### config.mk
export PLATFORM = ihp-sg13g2
export DESIGN_NAME = pipe_hazard_ctrl_flat
export DESIGN_NICKNAME = d
export VERILOG_FILES = /design/src/rtl/hazard_pkg.sv /design/src/rtl/pipe_hazard_ctrl_if.sv /design/src/rtl/hazard_scoreboard.sv /design/src/rtl/pipe_hazard_ctrl.sv /design/src/flat_wrapper.sv
export SDC_FILE = /design/constraint.sdc
export NUM_CORES = 1
export LEC_CHECK = 0
export BUFFER_PORTS_ARGS = -buffer_cell sg13g2_buf_2
export CAP_MARGIN = 15
export CORE_MARGIN = 22
export CORE_UTILIZATION = 46
export DETAILED_ROUTE_END_ITERATION = 16
export HOLD_SLACK_MARGIN = 0.02
export PLACE_DENSITY = 0.67
export REMOVE_ABC_BUFFERS = 1
export SLEW_MARGIN = 20
export SYNTH_ARGS = -nofsm -noshare
export SYNTH_HDL_FRONTEND = slang
export SYNTH_SLANG_ARGS = --single-unit
### constraint.sdc
create_clock -name clk -period 1.4 [get_ports clk]
set_input_delay 0 -clock clk [delete_from_list [all_inputs] [get_ports clk]]
set_output_delay 0 -clock clk [all_outputs]
set_load 0.03 [all_outputs]
### src/rtl/hazard_pkg.sv
// Shared types and constants for the pipeline hazard/forwarding controller.
package hazard_pkg;

  typedef struct packed {
    logic       valid;
    logic [4:0] rd;
    logic       load;
  } sb_entry_t;

  localparam int unsigned FSEL_REG = 0;
  localparam int unsigned MEM_LAT_MIN = 1;
  localparam int unsigned MEM_LAT_MAX = 4;

  // Select code for load data returned at the last MEM stage of a depth-d scoreboard.
  function automatic int unsigned FSEL_LOADDATA(input int unsigned d);
    return d + 1;
  endfunction

  function automatic bit mem_lat_ok(input int unsigned mem_lat);
    return (mem_lat >= MEM_LAT_MIN) && (mem_lat <= MEM_LAT_MAX);
  endfunction

endpackage

### src/rtl/pipe_hazard_ctrl_if.sv
// ID-stage operand/destination info in, pipeline control and debug counters out.
interface pipe_hazard_ctrl_if #(
  parameter int unsigned FSEL_W = 2,
  parameter int unsigned CNT_W  = 16
);
  logic              id_valid;
  logic [4:0]        rs1_addr;
  logic [4:0]        rs2_addr;
  logic              rs1_use;
  logic              rs2_use;
  logic [4:0]        rd_addr;
  logic              reg_write;
  logic              is_load;
  logic              branch_taken;
  logic              pc_en;
  logic              fd_en;
  logic              fd_flush;
  logic              de_flush;
  logic [FSEL_W-1:0] fwd_sel_a;
  logic [FSEL_W-1:0] fwd_sel_b;
  logic [CNT_W-1:0]  stall_cnt;
  logic [CNT_W-1:0]  flush_cnt;

  modport master (
    output id_valid, rs1_addr, rs2_addr, rs1_use, rs2_use, rd_addr, reg_write, is_load,
           branch_taken,
    input  pc_en, fd_en, fd_flush, de_flush, fwd_sel_a, fwd_sel_b, stall_cnt, flush_cnt
  );

  modport slave (
    input  id_valid, rs1_addr, rs2_addr, rs1_use, rs2_use, rd_addr, reg_write, is_load,
           branch_taken,
    output pc_en, fd_en, fd_flush, de_flush, fwd_sel_a, fwd_sel_b, stall_cnt, flush_cnt
  );
endinterface

### src/rtl/hazard_scoreboard.sv
// Shift register of in-flight register writers (EX, MEM1..MEMn) with a
// youngest-first match lookup for the two ID source operands.
module hazard_scoreboard
  import hazard_pkg::*;
#(
  parameter int unsigned MEM_LAT = 1,
  parameter int unsigned D       = MEM_LAT + 1,
  parameter int unsigned SW      = $clog2(D + 1)
) (
  input  logic                 clk,
  input  logic                 rst,
  input  logic [1:0][4:0]      src_addr,
  input  logic [1:0]           src_use,
  input  sb_entry_t            ins,
  output logic [1:0]           hit,
  output logic [1:0][SW-1:0]   stage,
  output logic [1:0]           load
);

  sb_entry_t sb [1:D];

  always_ff @(posedge clk) begin
    if (rst) begin
      for (int s = 1; s <= int'(D); s++) sb[s] <= '0;
    end else begin
      sb[1] <= ins;
      for (int s = 2; s <= int'(D); s++) sb[s] <= sb[s-1];
    end
  end

  // Scan oldest to youngest so the youngest match overwrites older ones.
  always_comb begin
    hit   = '0;
    stage = '0;
    load  = '0;
    for (int i = 0; i < 2; i++) begin
      for (int s = int'(D); s >= 1; s--) begin
        if (src_use[i] && sb[s].valid && (sb[s].rd != 5'd0) && (sb[s].rd == src_addr[i])) begin
          hit[i]   = 1'b1;
          stage[i] = SW'(s);
          load[i]  = sb[s].load;
        end
      end
    end
  end

endmodule

### src/rtl/pipe_hazard_ctrl.sv
// Load-use stall, branch flush and operand-forwarding control for the ID stage,
// with saturating stall/flush event counters.
module pipe_hazard_ctrl
  import hazard_pkg::*;
#(
  parameter int unsigned MEM_LAT = 1,
  parameter int unsigned CNT_W   = 16,
  parameter int unsigned FSEL_W  = $clog2(MEM_LAT + 3)
) (
  input logic               clk,
  input logic               rst,
  pipe_hazard_ctrl_if.slave bus
);

  localparam int unsigned D  = MEM_LAT + 1;
  localparam int unsigned SW = $clog2(D + 1);
  localparam logic [CNT_W-1:0] CNT_MAX = '1;

  if (!mem_lat_ok(MEM_LAT)) begin : g_bad_mem_lat
    $error("pipe_hazard_ctrl: MEM_LAT must be in 1..4");
  end

  logic [1:0][4:0]        src_addr;
  logic [1:0]             src_use;
  logic [1:0]             hit;
  logic [1:0][SW-1:0]     stage;
  logic [1:0]             load;
  logic [1:0]             lu_hazard;
  logic [1:0][FSEL_W-1:0] sel;
  logic                   stall_c;
  logic                   flush_c;
  sb_entry_t              ins;
  logic [CNT_W-1:0]       stall_cnt;
  logic [CNT_W-1:0]       flush_cnt;

  assign src_addr = {bus.rs2_addr, bus.rs1_addr};
  assign src_use  = {bus.rs2_use, bus.rs1_use};

  hazard_scoreboard #(
    .MEM_LAT (MEM_LAT),
    .D       (D),
    .SW      (SW)
  ) u_sb (
    .clk      (clk),
    .rst      (rst),
    .src_addr (src_addr),
    .src_use  (src_use),
    .ins      (ins),
    .hit      (hit),
    .stage    (stage),
    .load     (load)
  );

  // A load still short of the last MEM stage cannot be forwarded yet.
  always_comb begin
    lu_hazard = '0;
    ins       = '0;
    for (int i = 0; i < 2; i++) begin
      sel[i] = FSEL_W'(FSEL_REG);
      if (hit[i]) begin
        if (!load[i])                 sel[i] = FSEL_W'(stage[i]);
        else if (stage[i] == SW'(D))  sel[i] = FSEL_W'(FSEL_LOADDATA(D));
        else                          lu_hazard[i] = 1'b1;
      end
    end
    stall_c = bus.id_valid && (lu_hazard != 2'b00);
    flush_c = bus.branch_taken && !stall_c;
    if (bus.id_valid && !stall_c && bus.reg_write && (bus.rd_addr != 5'd0)) begin
      ins.valid = 1'b1;
      ins.rd    = bus.rd_addr;
      ins.load  = bus.is_load;
    end
    bus.pc_en     = !stall_c;
    bus.fd_en     = !stall_c;
    bus.de_flush  = stall_c;
    bus.fd_flush  = flush_c;
    bus.fwd_sel_a = sel[0];
    bus.fwd_sel_b = sel[1];
  end

  always_ff @(posedge clk) begin
    if (rst) begin
      stall_cnt <= '0;
      flush_cnt <= '0;
    end else begin
      if (stall_c && (stall_cnt != CNT_MAX)) stall_cnt <= stall_cnt + CNT_W'(1);
      if (flush_c && (flush_cnt != CNT_MAX)) flush_cnt <= flush_cnt + CNT_W'(1);
    end
  end

  assign bus.stall_cnt = stall_cnt;
  assign bus.flush_cnt = flush_cnt;

endmodule

### src/flat_wrapper.sv
// flat-port wrapper written by rule: the top's interface ports become plain ports
module pipe_hazard_ctrl_flat import hazard_pkg::*;
#(
  parameter int unsigned MEM_LAT = 1,
  parameter int unsigned CNT_W   = 16,
  parameter int unsigned FSEL_W  = $clog2(MEM_LAT + 3)
)
  (clk, rst, bus_id_valid, bus_rs1_addr, bus_rs2_addr, bus_rs1_use, bus_rs2_use, bus_rd_addr, bus_reg_write, bus_is_load, bus_branch_taken, bus_pc_en, bus_fd_en, bus_fd_flush, bus_de_flush, bus_fwd_sel_a, bus_fwd_sel_b, bus_stall_cnt, bus_flush_cnt);
  pipe_hazard_ctrl_if #(.FSEL_W(FSEL_W), .CNT_W(CNT_W)) bus_i ();
  input logic clk;
  input logic rst;
  input wire logic [$bits(bus_i.id_valid)-1:0] bus_id_valid;
  input wire logic [$bits(bus_i.rs1_addr)-1:0] bus_rs1_addr;
  input wire logic [$bits(bus_i.rs2_addr)-1:0] bus_rs2_addr;
  input wire logic [$bits(bus_i.rs1_use)-1:0] bus_rs1_use;
  input wire logic [$bits(bus_i.rs2_use)-1:0] bus_rs2_use;
  input wire logic [$bits(bus_i.rd_addr)-1:0] bus_rd_addr;
  input wire logic [$bits(bus_i.reg_write)-1:0] bus_reg_write;
  input wire logic [$bits(bus_i.is_load)-1:0] bus_is_load;
  input wire logic [$bits(bus_i.branch_taken)-1:0] bus_branch_taken;
  output wire logic [$bits(bus_i.pc_en)-1:0] bus_pc_en;
  output wire logic [$bits(bus_i.fd_en)-1:0] bus_fd_en;
  output wire logic [$bits(bus_i.fd_flush)-1:0] bus_fd_flush;
  output wire logic [$bits(bus_i.de_flush)-1:0] bus_de_flush;
  output wire logic [$bits(bus_i.fwd_sel_a)-1:0] bus_fwd_sel_a;
  output wire logic [$bits(bus_i.fwd_sel_b)-1:0] bus_fwd_sel_b;
  output wire logic [$bits(bus_i.stall_cnt)-1:0] bus_stall_cnt;
  output wire logic [$bits(bus_i.flush_cnt)-1:0] bus_flush_cnt;
  assign bus_i.id_valid = bus_id_valid;
  assign bus_i.rs1_addr = bus_rs1_addr;
  assign bus_i.rs2_addr = bus_rs2_addr;
  assign bus_i.rs1_use = bus_rs1_use;
  assign bus_i.rs2_use = bus_rs2_use;
  assign bus_i.rd_addr = bus_rd_addr;
  assign bus_i.reg_write = bus_reg_write;
  assign bus_i.is_load = bus_is_load;
  assign bus_i.branch_taken = bus_branch_taken;
  assign bus_pc_en = bus_i.pc_en;
  assign bus_fd_en = bus_i.fd_en;
  assign bus_fd_flush = bus_i.fd_flush;
  assign bus_de_flush = bus_i.de_flush;
  assign bus_fwd_sel_a = bus_i.fwd_sel_a;
  assign bus_fwd_sel_b = bus_i.fwd_sel_b;
  assign bus_stall_cnt = bus_i.stall_cnt;
  assign bus_flush_cnt = bus_i.flush_cnt;
  pipe_hazard_ctrl #(.MEM_LAT(MEM_LAT), .CNT_W(CNT_W), .FSEL_W(FSEL_W)) u_core (.clk(clk), .rst(rst), .bus(bus_i));
endmodule
==> flow_metrics.env, run 1 <==
export IMPL_syn_to_final_growth_pct=33.80
export IMPL_drv_fanout=0
export IMPL_wl_microns=9790
export IMPL_violations="negative setup slack"
export IMPL_ys_ff_latch=46
export IMPL_cap_violations=0
export IMPL_io_pins=63
export IMPL_syn_cell_area_sq_mm=0.004676
export IMPL_grt_max_degree=9
export IMPL_report_final_slew_viol_count=0
export IMPL_synth_top_cell_by_area="dfrbpq_1"
export IMPL_final_fill_count=522
export IMPL_synth_top_area_share_pct=48.20
export IMPL_synth_distinct_cells=33
export IMPL_peakVddDrop_mv=3.868
export IMPL_cts_root_buf="buf_4"
export IMPL_p_seq_share_pct=72.6
export IMPL_cts_tree="done"
export IMPL_grt_first_pass_wirelength_microns=15160
export IMPL_port_buffers=62
export IMPL_synthCells=277
export IMPL_power_frac_clock_pct=21.2
export IMPL_path_max_fanout=5
export IMPL_setup_tns_ns=-0.006019
export IMPL_synth_area_top_cells="dfrbpq_1 (48%), xor2_1 (5.0%), a21oi_1 (3.5%), mux2_1 (3.5%), nand4_1 (3.0%)"
export IMPL_synth_seq_area_share_pct=48.20
export IMPL_diodes=0
export IMPL_rrSetupSlack_ns=-0.006
export IMPL_worst_pin_slew_ns=0.2253
export IMPL_die_area_sq_mm=0.02097
export IMPL_insertion_delay_ns=0.23
export IMPL_final_hold_viol_count=0
export IMPL_r2r_start="u_core.u_sb.sb[1][3]$_SDFF_PP0_"
export IMPL_rr_endpoint="u_core.bus.stall_cnt[2]$_SDFFE_PP0P_"
export IMPL_synth_top_cells_by_count="dfrbpq_1 (46), nor2_1 (19), a21oi_1 (18), inv_1 (18), xor2_1 (16)"
export IMPL_fp_dieW_microns=144.8
export IMPL_relSlewSlack_pct=91.02
export IMPL_ys_flop_type="dfrbpq_1"
export IMPL_fin_skew_ns=0.006703
export IMPL_fin_util_pct=63.45
export IMPL_drt_initial_drc_count=87
export IMPL_switchingPower_w=0.0003748
export IMPL_fmax_mhz=711.2
export IMPL_required_ns=1.51
export IMPL_path_class="register to register"
export IMPL_drive_gt1_share_pct=22.92
export IMPL_holdPathEnd="u_core.u_sb.sb[1][6]$_SDFF_PP0_"
export IMPL_arrival_ns=1.52
export IMPL_wl_per_cell_microns=22.00
export IMPL_core_rowCount=26
export IMPL_viasPerCell=5.434
export IMPL_startpoint_type="register"
export IMPL_dp_hpwl_microns=7725
export IMPL_drc=0
export IMPL_rsz0062_at_grt="true"
export IMPL_die_h_microns=144.8
export IMPL_hold_class="input port to register"
export IMPL_yosysMostFrequentCell="dfrbpq_1"
export IMPL_grt_pass1_vias=2455
export IMPL_syn_avg_cell_area_sq_um=16.88
export IMPL_cp_end_kind="register"
export IMPL_clock_sinks=46
export IMPL_p_per_area_mw_per_mm2=395.9
export IMPL_globalplace_congestion=0.5288
export IMPL_finalPower_w=0.002477
export IMPL_vias=2418
export IMPL_min_period_over_period_pct=100.4
export IMPL_grt_overflow=0
export IMPL_p_int_w=0.002102
export IMPL_rr_worst_depth=8
export IMPL_min_path_cells=3
export IMPL_setup_ws_ns=-0.006019
export IMPL_switching_share_pct=15.13
export IMPL_leakage_nw=257.6
export IMPL_finalNetCount=468
export IMPL_p_comb_share_pct=6.3
export IMPL_clock_tree_buffer_depth=2
export IMPL_cts_buffers=9
export IMPL_track_usage_pct=6.352
export IMPL_antenna_left=0
export IMPL_yosysWarnings=1
export IMPL_start_util_pct=47.42
export IMPL_setup_violations=1
export IMPL_htreeDepth=3
export IMPL_coreArea_sq_mm=0.009859
export IMPL_period_needed_ns=1.406
export IMPL_antenna_found_initial=0
export IMPL_dr_pass1_iters=4
export IMPL_outcome="complete, but fails checks"
export IMPL_nWellTaps=0
export IMPL_cts_clk_slew_worst_paths_ns=0.04
export IMPL_min_from="bus_reg_write"
[worst max path at each step]
stage,start,cells after the start,endpoint
CTS,u_core.u_sb.sb[1][5]$_SDFF_PP0_,8,u_core.bus.flush_cnt[13]$_SDFFE_PP0P_
detailed placement,u_core.u_sb.sb[1][3]$_SDFF_PP0_,7,u_core.bus.stall_cnt[2]$_SDFFE_PP0P_
global route,u_core.u_sb.sb[1][3]$_SDFF_PP0_,8,u_core.bus.stall_cnt[13]$_SDFFE_PP0P_
finish,u_core.u_sb.sb[1][3]$_SDFF_PP0_,8,u_core.bus.stall_cnt[2]$_SDFFE_PP0P_
floorplan,u_core.u_sb.sb[1][3]$_SDFF_PP0_,7,u_core.bus.stall_cnt[5]$_SDFFE_PP0P_
global placement,u_core.bus.flush_cnt[3]$_SDFFE_PP0P_,6,u_core.bus.flush_cnt[12]$_SDFFE_PP0P_
[cell type report]
class	instances	area [sq um]	area share [%]
Clock buffer	9	130.6	2.088
Clock inverter	2	10.89	0.1740
Inverter	19	108.9	1.740
Multi-Input combinational cell	199	2226	35.59
Sequential cell	46	2261	36.14
Tie cell	46	333.8	5.336
Timing Repair Buffer	124	1185	18.94
[power groups by stage]
| stage | combinational [W] | sequential (W) | clock, W |
|---|---|---|---|
| finish | 0.000155 | 0.00180 | 0.000524 |
| global route | 0.000173 | 0.00180 | 0.000591 |
| CTS | 0.000149 | 0.00179 | 0.000549 |
| detailed placement | 0.000132 | 0.00182 | 0 |
| global placement | 0.000130 | 0.00182 | 0 |
| floorplan | 0.0000596 | 0.00183 | 0 |
[layout by cell type, fill, tap and decap left out, types with 14 or more instances in the layout]
| cell | netlist | layout |
|---|---|---|
| a21oi_1 | 18 | 18 |
| buf_4 | 1 | 14 |
| inv_1 | 18 | 20 |
| xor2_1 | 16 | 16 |
| o21ai_1 | 15 | 15 |
| buf_1 | 9 | 42 |
| buf_2 | 0 | 65 |
| nor2_1 | 19 | 19 |
| tiehi | 1 | 46 |
| nand3_1 | 15 | 15 |
| nor2b_1 | 14 | 14 |
| dfrbpq_1 | 46 | 42 |
[timing repair]
| action | 4_1_cts | 5_1_grt |
|---|---|---|
| setup buffers | 1 | 10 |
| pin swaps | 1 | 15 |
| resized for setup | 1 | 20 |
| gates cloned | 0 | 0 |
| hold endpoints to repair | 9 | 0 |
| hold buffers | 9 | 0 |
| endpoints found under the setup margin | 19 | 32 |
[state kept, by name, indices dropped and copies added, names as in the netlist]
| name | flops |
|---|---|
| u_core.u_sb.sb | 14 |
| u_core.bus.flush_cnt | 16 |
| u_core.bus.stall_cnt | 16 |
[metal layers]
layer	track usage [%]	routed length, microns	vias up
Metal3	10.18	4437	44
Metal5	0	0	-
Metal4	0	157	0
Metal2	15.92	5194	1069
Metal1	-	-	1305
[critical path, cell delays in order, from the launching register on]
cell      delay, ns
dfrbpq_2       0.21
xor2_1         0.11
nor4_2         0.18
a22oi_1        0.11
buf_4          0.11
nor2_2         0.13
buf_8          0.12
and4_1         0.16
mux2_1         0.16
[per-stage QoR]
| stage | cell area (sq um) | hold WS [ns] | std cells | setup slack [ns] |
|---|---|---|---|---|
| global placement | 5772 | 0.1576 | 414 | 0.003231 |
| floorplan | 4875 | 0.05272 | 310 | -0.2842 |
| global route | 6256 | 0.05299 | 445 | -0.07903 |
| CTS | 6076 | 0.07494 | 435 | 0.01159 |
| finish | 6256 | 0.06092 | 445 | -0.006019 |
| detailed placement | 5772 | 0.1583 | 414 | -0.05378 |
[cells by family after synthesis]
family,after synthesis,synth area share (%)
xor gates and xnor gates,25,7.761
buffers and inverters,31,4.967
AOI/OAI and AO/OA,39,7.992
DFF,46,48.20
other,1,0.1552
muxes,9,3.493
and+or+nand+nor,126,27.44
Note: power is estimated with default switching activity, not from simulation.
==> run 2: changes to the inputs <==
--- a/config.mk
+++ b/config.mk
@@ -7,6 +7,7 @@
 export LEC_CHECK = 0
 export BUFFER_PORTS_ARGS = -buffer_cell sg13g2_buf_2
 export CAP_MARGIN = 15
+export CORE_ASPECT_RATIO = 1.2
 export CORE_MARGIN = 22
 export CORE_UTILIZATION = 46
 export DETAILED_ROUTE_END_ITERATION = 16
==> run 2 against run 1 <==
  * Non-clock buffer count fell by 1
  * Critical path type unchanged
  * The run now ends clean
  * Global-route usage rose by 0.33 points
  * Hold slack got worse by 0.022 ns
  * Register-to-register slack improved by 0.05 ns
  * Critical path depth fell by 1
  * Cell area rose by 0.99%
  * Combinational power barely moved
  * Critical endpoint unchanged
  * Total power rose by 0.17%
==> flow_metrics.env, run 2 (same netlist as run 1, synthesis figures left out) <==
export IMPL_outcome="completed"
export IMPL_grt_pass1_vias=2388
export IMPL_required_ns=1.52
export IMPL_metal2_length_microns=6103
export IMPL_dp_hpwl_microns=7827
export IMPL_wl_metal3_microns=3613
export IMPL_rrSetupSlack_ns=0.05
export IMPL_cts_tree="done"
export IMPL_cts_clk_slew_worst_paths_ns=0.05
export IMPL_drv_fanout=0
export IMPL_hold_class="input port to register"
export IMPL_core_rowCount=29
export IMPL_rsz0062_at_grt="true"
export IMPL_setup_ws_ns=0.04542
export IMPL_vias=2358
export IMPL_setup_violations=0
export IMPL_antenna_left=0
export IMPL_diodes=0
export IMPL_insertion_delay_ns=0.23
export IMPL_p_comb_share_pct=6.2
export IMPL_arrival_ns=1.47
export IMPL_dr_pass1_iters=4
export IMPL_globalplace_congestion=0.4993
export IMPL_viasPerCell=5.311
export IMPL_grt_first_pass_wirelength_microns=15460
export IMPL_startpoint_type="register"
export IMPL_drc=0
export IMPL_wl_per_cell_microns=22.44
export IMPL_finalNonFillerCells=444
export IMPL_period_needed_ns=1.355
export IMPL_syn_to_final_growth_pct=35.12
export IMPL_cts_buffers=9
export IMPL_clock_tree_buffer_depth=2
export IMPL_crit_chain="xor2_1 -> nor4_2 -> a22oi_1 -> nor2_2 -> buf_8 -> and4_1 -> mux2_1"
export IMPL_report_final_slew_viol_count=0
export IMPL_io_pins=63
export IMPL_rr_worst_depth=7
export IMPL_final_cell_mix="buf_2 (67), tiehi (46), dfrbpq_1 (42)"
export IMPL_place_inst=412
export IMPL_nWellTaps=0
export IMPL_p_per_area_mw_per_mm2=392.7
export IMPL_peakVddDrop_mv=3.702
export IMPL_crit_slowest_cell="dfrbpq_2"
export IMPL_wl_microns=9962
export IMPL_clock_sinks=46
export IMPL_top_regs="u_core.bus.flush_cnt: 16 flops, u_core.bus.stall_cnt: 16 flops, u_core.u_sb.sb: 14 flops"
export IMPL_worst_pin_slew_ns=0.2363
export IMPL_switchingPower_w=0.0003804
export IMPL_p_seq_share_pct=72.4
export IMPL_coreArea_sq_mm=0.01005
export IMPL_metal4_length_microns=245
export IMPL_cts_root_buf="buf_4"
export IMPL_p_int_w=0.002100
export IMPL_grt_max_degree=9
export IMPL_die_area_sq_mm=0.02101
export IMPL_track_usage_pct=6.687
export IMPL_place_ws_ns=-0.02824
export IMPL_min_period_over_period_pct=96.76
export IMPL_relSlewSlack_pct=90.58
export IMPL_endpoint="u_core.bus.stall_cnt[2]$_SDFFE_PP0P_"
export IMPL_path_depth=7
export IMPL_port_buffers=62
export IMPL_die_h_microns=154.4
export IMPL_cap_violations=0
export IMPL_path_buf_inv=1
export IMPL_final_common_cell="buf_2"
export IMPL_fin_skew_ns=0.006749
export IMPL_htreeDepth=3
export IMPL_r2r_start="u_core.u_sb.sb[1][3]$_SDFF_PP0_"
export IMPL_cp_top_family="simple AND/OR/NAND/NOR gates"
export IMPL_min_path_cells=3
export IMPL_cp_slowest_stage_delay_ns=0.21
export IMPL_path_class="register to register"
export IMPL_start_util_pct=46.52
export IMPL_top_layer="Metal4"
export IMPL_drive_gt1_share_pct=24.32
export IMPL_finalNetCount=467
export IMPL_grt_overflow=0
export IMPL_startpoint="u_core.u_sb.sb[1][3]$_SDFF_PP0_"
export IMPL_cp_end_kind="register"
export IMPL_rr_endpoint="u_core.bus.stall_cnt[2]$_SDFFE_PP0P_"
export IMPL_drt_initial_drc_count=155
export IMPL_leakage_nw=263.1
export IMPL_path_max_fanout=7
export IMPL_fp_dieW_microns=136.0
export IMPL_fmax_mhz=738.2
export IMPL_power_frac_clock_pct=21.4
export IMPL_antenna_found_initial=0
export IMPL_switching_share_pct=15.33
export IMPL_final_hold_viol_count=0
## run 2: final cells by class
type | count | area, sq um
clock buffer | 9 | 130.6
multi-input combinational | 199 | 2243
sequential | 46 | 2261
inverter | 19 | 108.9
timing repair buffer | 123 | 1230
clock inverter | 2 | 10.89
fill | 544 | 3732
tie | 46 | 333.8
## run 2: worst min path at each step
stage | start | to
global route | rst | u_core.bus.stall_cnt[1]$_SDFFE_PP0P_
finish | rst | u_core.bus.stall_cnt[1]$_SDFFE_PP0P_
detailed placement | bus_rd_addr[2] | u_core.u_sb.sb[1][3]$_SDFF_PP0_
global placement | bus_rd_addr[2] | u_core.u_sb.sb[1][3]$_SDFF_PP0_
CTS | rst | u_core.bus.stall_cnt[1]$_SDFFE_PP0P_
floorplan | rst | u_core.bus.flush_cnt[10]$_SDFFE_PP0P_
## run 2: power by group through the flow
stage | Combinational [W] | Clock, W | Sequential, W
2_1_floorplan | 0.0000596 | 0 | 0.00183
3_3_place_gp | 0.000129 | 0 | 0.00182
3_5_place_dp | 0.000131 | 0 | 0.00182
4_1_cts | 0.000150 | 0.000546 | 0.00180
5_1_grt | 0.000172 | 0.000599 | 0.00179
6_report | 0.000154 | 0.000530 | 0.00180
## run 2: what timing repair did
item | 4_1_cts | 5_1_grt
hold endpoints to repair | 8 | 0
pin swaps | 6 | 15
endpoints found under the setup margin | 26 | 33
resized for setup | 5 | 24
hold buffers | 8 | 0
setup buffers | 8 | 7
## run 2: per-layer routing
metal	up-vias	GRT usage, %
Metal1	1295	-
Metal2	1015	19.49
Metal3	48	8.537
Metal4	0	0
Metal5	-	0
## run 2: metrics by stage
stage | hold slack, ns | total power, W | utilization, % | cell area, sq um | TNS [ns]
2_1_floorplan | 0.05272 | 0.001885 | - | 4875 | -1.724
3_3_place_gp | 0.1567 | 0.001948 | 57.43 | 5772 | 0
3_5_place_dp | 0.1574 | 0.001951 | 57.43 | 5772 | -0.08944
4_1_cts | 0.03637 | 0.002491 | 60.95 | 6125 | -0.01047
5_1_grt | 0.05242 | 0.002565 | 62.86 | 6318 | -1.213
6_report | 0.03878 | 0.002481 | 62.86 | 6318 | 0
## run 2: tightest hold or removal path: stages
cell	delay, ns
buf_2	0.09
nor2b_1	0.04
mux2_1	0.10
==> run 3: changes to the inputs <==
--- a/config.mk
+++ b/config.mk
@@ -12,6 +12,7 @@
 export CORE_UTILIZATION = 46
 export DETAILED_ROUTE_END_ITERATION = 16
 export HOLD_SLACK_MARGIN = 0.02
+export MAX_ROUTING_LAYER = Metal4
 export PLACE_DENSITY = 0.67
 export REMOVE_ABC_BUFFERS = 1
 export SLEW_MARGIN = 20
==> run 3 against run 2 <==
  * Cell area down 0.11%
  * Non-clock buffer count unchanged
  * Fmax down 0.78%
  * Largest power group unchanged
  * Total power up 0.11%
  * Sequential cell count unchanged
  * Count of clock-buffer cells in the layout unchanged
  * Hold slack better by 0.00082 ns
  * Global-route usage up 2.6 points
  * Setup slack worse by 0.011 ns
  * Highest routed layer unchanged
==> flow_metrics.env, run 3 (same netlist as run 1, synthesis figures left out) <==
export IMPL_seq_area_sq_mm=0.002261
export IMPL_cts_tree="done"
export IMPL_r2r_start="u_core.u_sb.sb[1][3]$_SDFF_PP0_"
export IMPL_switching_share_pct=15.43
export IMPL_cts_buffers=9
export IMPL_setup_violations=0
export IMPL_arrival_ns=1.48
export IMPL_final_fill_count=544
export IMPL_drive_gt1_share_pct=24.10
export IMPL_final_common_cell="buf_2"
export IMPL_vias=2355
export IMPL_drv_fanout=0
export IMPL_relSlewSlack_pct=90.33
export IMPL_crit_chain="xor2_1 -> nor4_2 -> a22oi_1 -> nor2_2 -> buf_8 -> and4_1 -> mux2_1"
export IMPL_place_ws_ns=-0.02824
export IMPL_multiInputGateArea_sq_mm=0.002235
export IMPL_rrSetupSlack_ns=0.03
export IMPL_io_pins=63
export IMPL_rr_worst_depth=7
export IMPL_dr_pass1_iters=4
export IMPL_insertion_delay_ns=0.23
export IMPL_clock_tree_buffer_depth=2
export IMPL_final_cell_mix="buf_2 (67), tiehi (46), dfrbpq_1 (42)"
export IMPL_fmax_mhz=732.5
export IMPL_drt_initial_drc_count=190
export IMPL_report_final_slew_viol_count=0
export IMPL_cap_violations=0
export IMPL_required_ns=1.52
export IMPL_antenna_found_initial=0
export IMPL_grt_overflow=0
export IMPL_wl_per_cell_microns=22.49
export IMPL_diodes=0
export IMPL_rr_endpoint="u_core.bus.stall_cnt[2]$_SDFFE_PP0P_"
export IMPL_fin_skew_ns=0.006209
export IMPL_nWellTaps=0
export IMPL_worst_pin_slew_ns=0.2426
export IMPL_peakVddDrop_mv=3.689
export IMPL_antenna_left=0
export IMPL_hold_class="input port to register"
export IMPL_core_rowCount=29
export IMPL_switchingPower_w=0.0003833
export IMPL_cp_slowest_stage_delay_ns=0.21
export IMPL_track_usage_pct=9.276
export IMPL_power_frac_clock_pct=21.5
export IMPL_htreeDepth=3
export IMPL_p_comb_share_pct=6.2
export IMPL_cts_clk_slew_worst_paths_ns=0.05
export IMPL_die_h_microns=154.4
export IMPL_p_seq_share_pct=72.3
export IMPL_period_needed_ns=1.365
export IMPL_min_path_cells=3
export IMPL_cp_end_kind="register"
export IMPL_finalPower_w=0.002484
export IMPL_viasPerCell=5.304
export IMPL_holdPathEnd="u_core.bus.stall_cnt[1]$_SDFFE_PP0P_"
export IMPL_p_per_area_mw_per_mm2=393.6
export IMPL_leakage_nw=263.4
export IMPL_clock_sinks=46
export IMPL_min_period_over_period_pct=97.51
export IMPL_min_from="rst"
export IMPL_rsz0062_at_grt="true"
export IMPL_port_buffers=62
export IMPL_final_hold_viol_count=0
export IMPL_start_util_pct=46.52
export IMPL_cts_root_buf="buf_4"
export IMPL_setup_ws_ns=0.03481
export IMPL_startpoint_type="register"
export IMPL_wl_microns=9987
export IMPL_grt_first_pass_wirelength_microns=15470
export IMPL_p_int_w=0.002100
export IMPL_grt_max_degree=9
export IMPL_timing_hold_ws_ns=0.03960
export IMPL_finalNonFillerCells=444
export IMPL_dp_hpwl_microns=7827
export IMPL_top_regs="u_core.bus.flush_cnt: 16 flops, u_core.bus.stall_cnt: 16 flops, u_core.u_sb.sb: 14 flops"
export IMPL_fp_dieW_microns=136.0
export IMPL_path_max_fanout=7
export IMPL_finalNetCount=467
export IMPL_fin_util_pct=62.79
export IMPL_die_area_sq_mm=0.02101
export IMPL_crit_slowest_cell="dfrbpq_2"
export IMPL_coreArea_sq_mm=0.01005
export IMPL_place_inst=412
export IMPL_globalplace_congestion=0.6176
export IMPL_grt_pass1_vias=2398
export IMPL_outcome="completed"
export IMPL_syn_to_final_growth_pct=34.96
export IMPL_path_class="register to register"
export IMPL_drc=0
-- run 3: changes by cell type in the layout (fill, tap and decap cells not counted) --
cell,change
nor3_2,-1
nor3_1,+1
-- run 3: through the flow --
step / instance area [sq um] / setup TNS [ns]
after detailed placement: 5772 / -0.08944
after floorplan: 4875 / -1.724
after CTS: 6125 / -0.01047
after global placement: 5772 / 0
after global routing: 6310 / -1.168
final: 6310 / 0
-- run 3: final cells by class --
cell class                      instances  area share (%)
Multi-Input combinational cell        199           35.42
Tie cell                               46           5.290
Timing Repair Buffer                  123           19.49
Inverter                               19           1.725
Sequential cell                        46           35.83
Clock buffer                            9           2.070
Clock inverter                          2          0.1725
-- run 3: what timing repair did --
item | 4_1_cts | 5_1_grt
resized for setup | 5 | 23
endpoints found under the hold margin | 8 | 0
setup buffers | 8 | 7
pin swaps | 6 | 15
hold buffers | 8 | 0
setup endpoints to repair | 26 | 33
-- run 3: how the worst max path moves through the flow --
stage,cells past startpoint,end,start,slack [ns]
2_1_floorplan,7,u_core.bus.stall_cnt[5]$_SDFFE_PP0P_,u_core.u_sb.sb[1][3]$_SDFF_PP0_,-0.28
3_3_place_gp,8,u_core.bus.stall_cnt[13]$_SDFFE_PP0P_,u_core.u_sb.sb[1][3]$_SDFF_PP0_,0.02
3_5_place_dp,8,u_core.bus.stall_cnt[13]$_SDFFE_PP0P_,u_core.u_sb.sb[1][3]$_SDFF_PP0_,-0.03
4_1_cts,8,bus_fd_en,u_core.u_sb.sb[1][5]$_SDFF_PP0_,-0.006
5_1_grt,9,u_core.bus.flush_cnt[12]$_SDFFE_PP0P_,u_core.u_sb.sb[1][3]$_SDFF_PP0_,-0.08
6_report,7,u_core.bus.stall_cnt[2]$_SDFFE_PP0P_,u_core.u_sb.sb[1][3]$_SDFF_PP0_,0.03
-- run 3: worst max-delay path, delay by kind of cell, from the launching register on --
family / cells / cell delay, ns
muxes: 1 / 0.16
and+or+nand+nor: 3 / 0.49
xor gates and xnor gates: 1 / 0.11
AOI/OAI and AO/OA: 1 / 0.15
DFF: 1 / 0.21
buffers and inverters: 1 / 0.12
-- run 3: power by group through the flow --
| stage | registers, W | logic (W) | clock network, W |
|---|---|---|---|
| after floorplan | 0.00183 | 0.0000596 | 0 |
| after global placement | 0.00182 | 0.000129 | 0 |
| after detailed placement | 0.00182 | 0.000131 | 0 |
| after CTS | 0.00180 | 0.000150 | 0.000546 |
| after global routing | 0.00179 | 0.000172 | 0.000601 |
| final | 0.00180 | 0.000154 | 0.000533 |
-- run 3: metal layers --
layer / wire length, microns / GRT usage (%) / share of wire, % / up-vias
Metal1: - / - / - / 1298
Metal2: 6174 / 19.57 / 62 / 1006
Metal3: 3580 / 8.485 / 36 / 51
Metal4: 232 / 0 / 2.3 / 0
Metal5: 0 / - / 0 / -
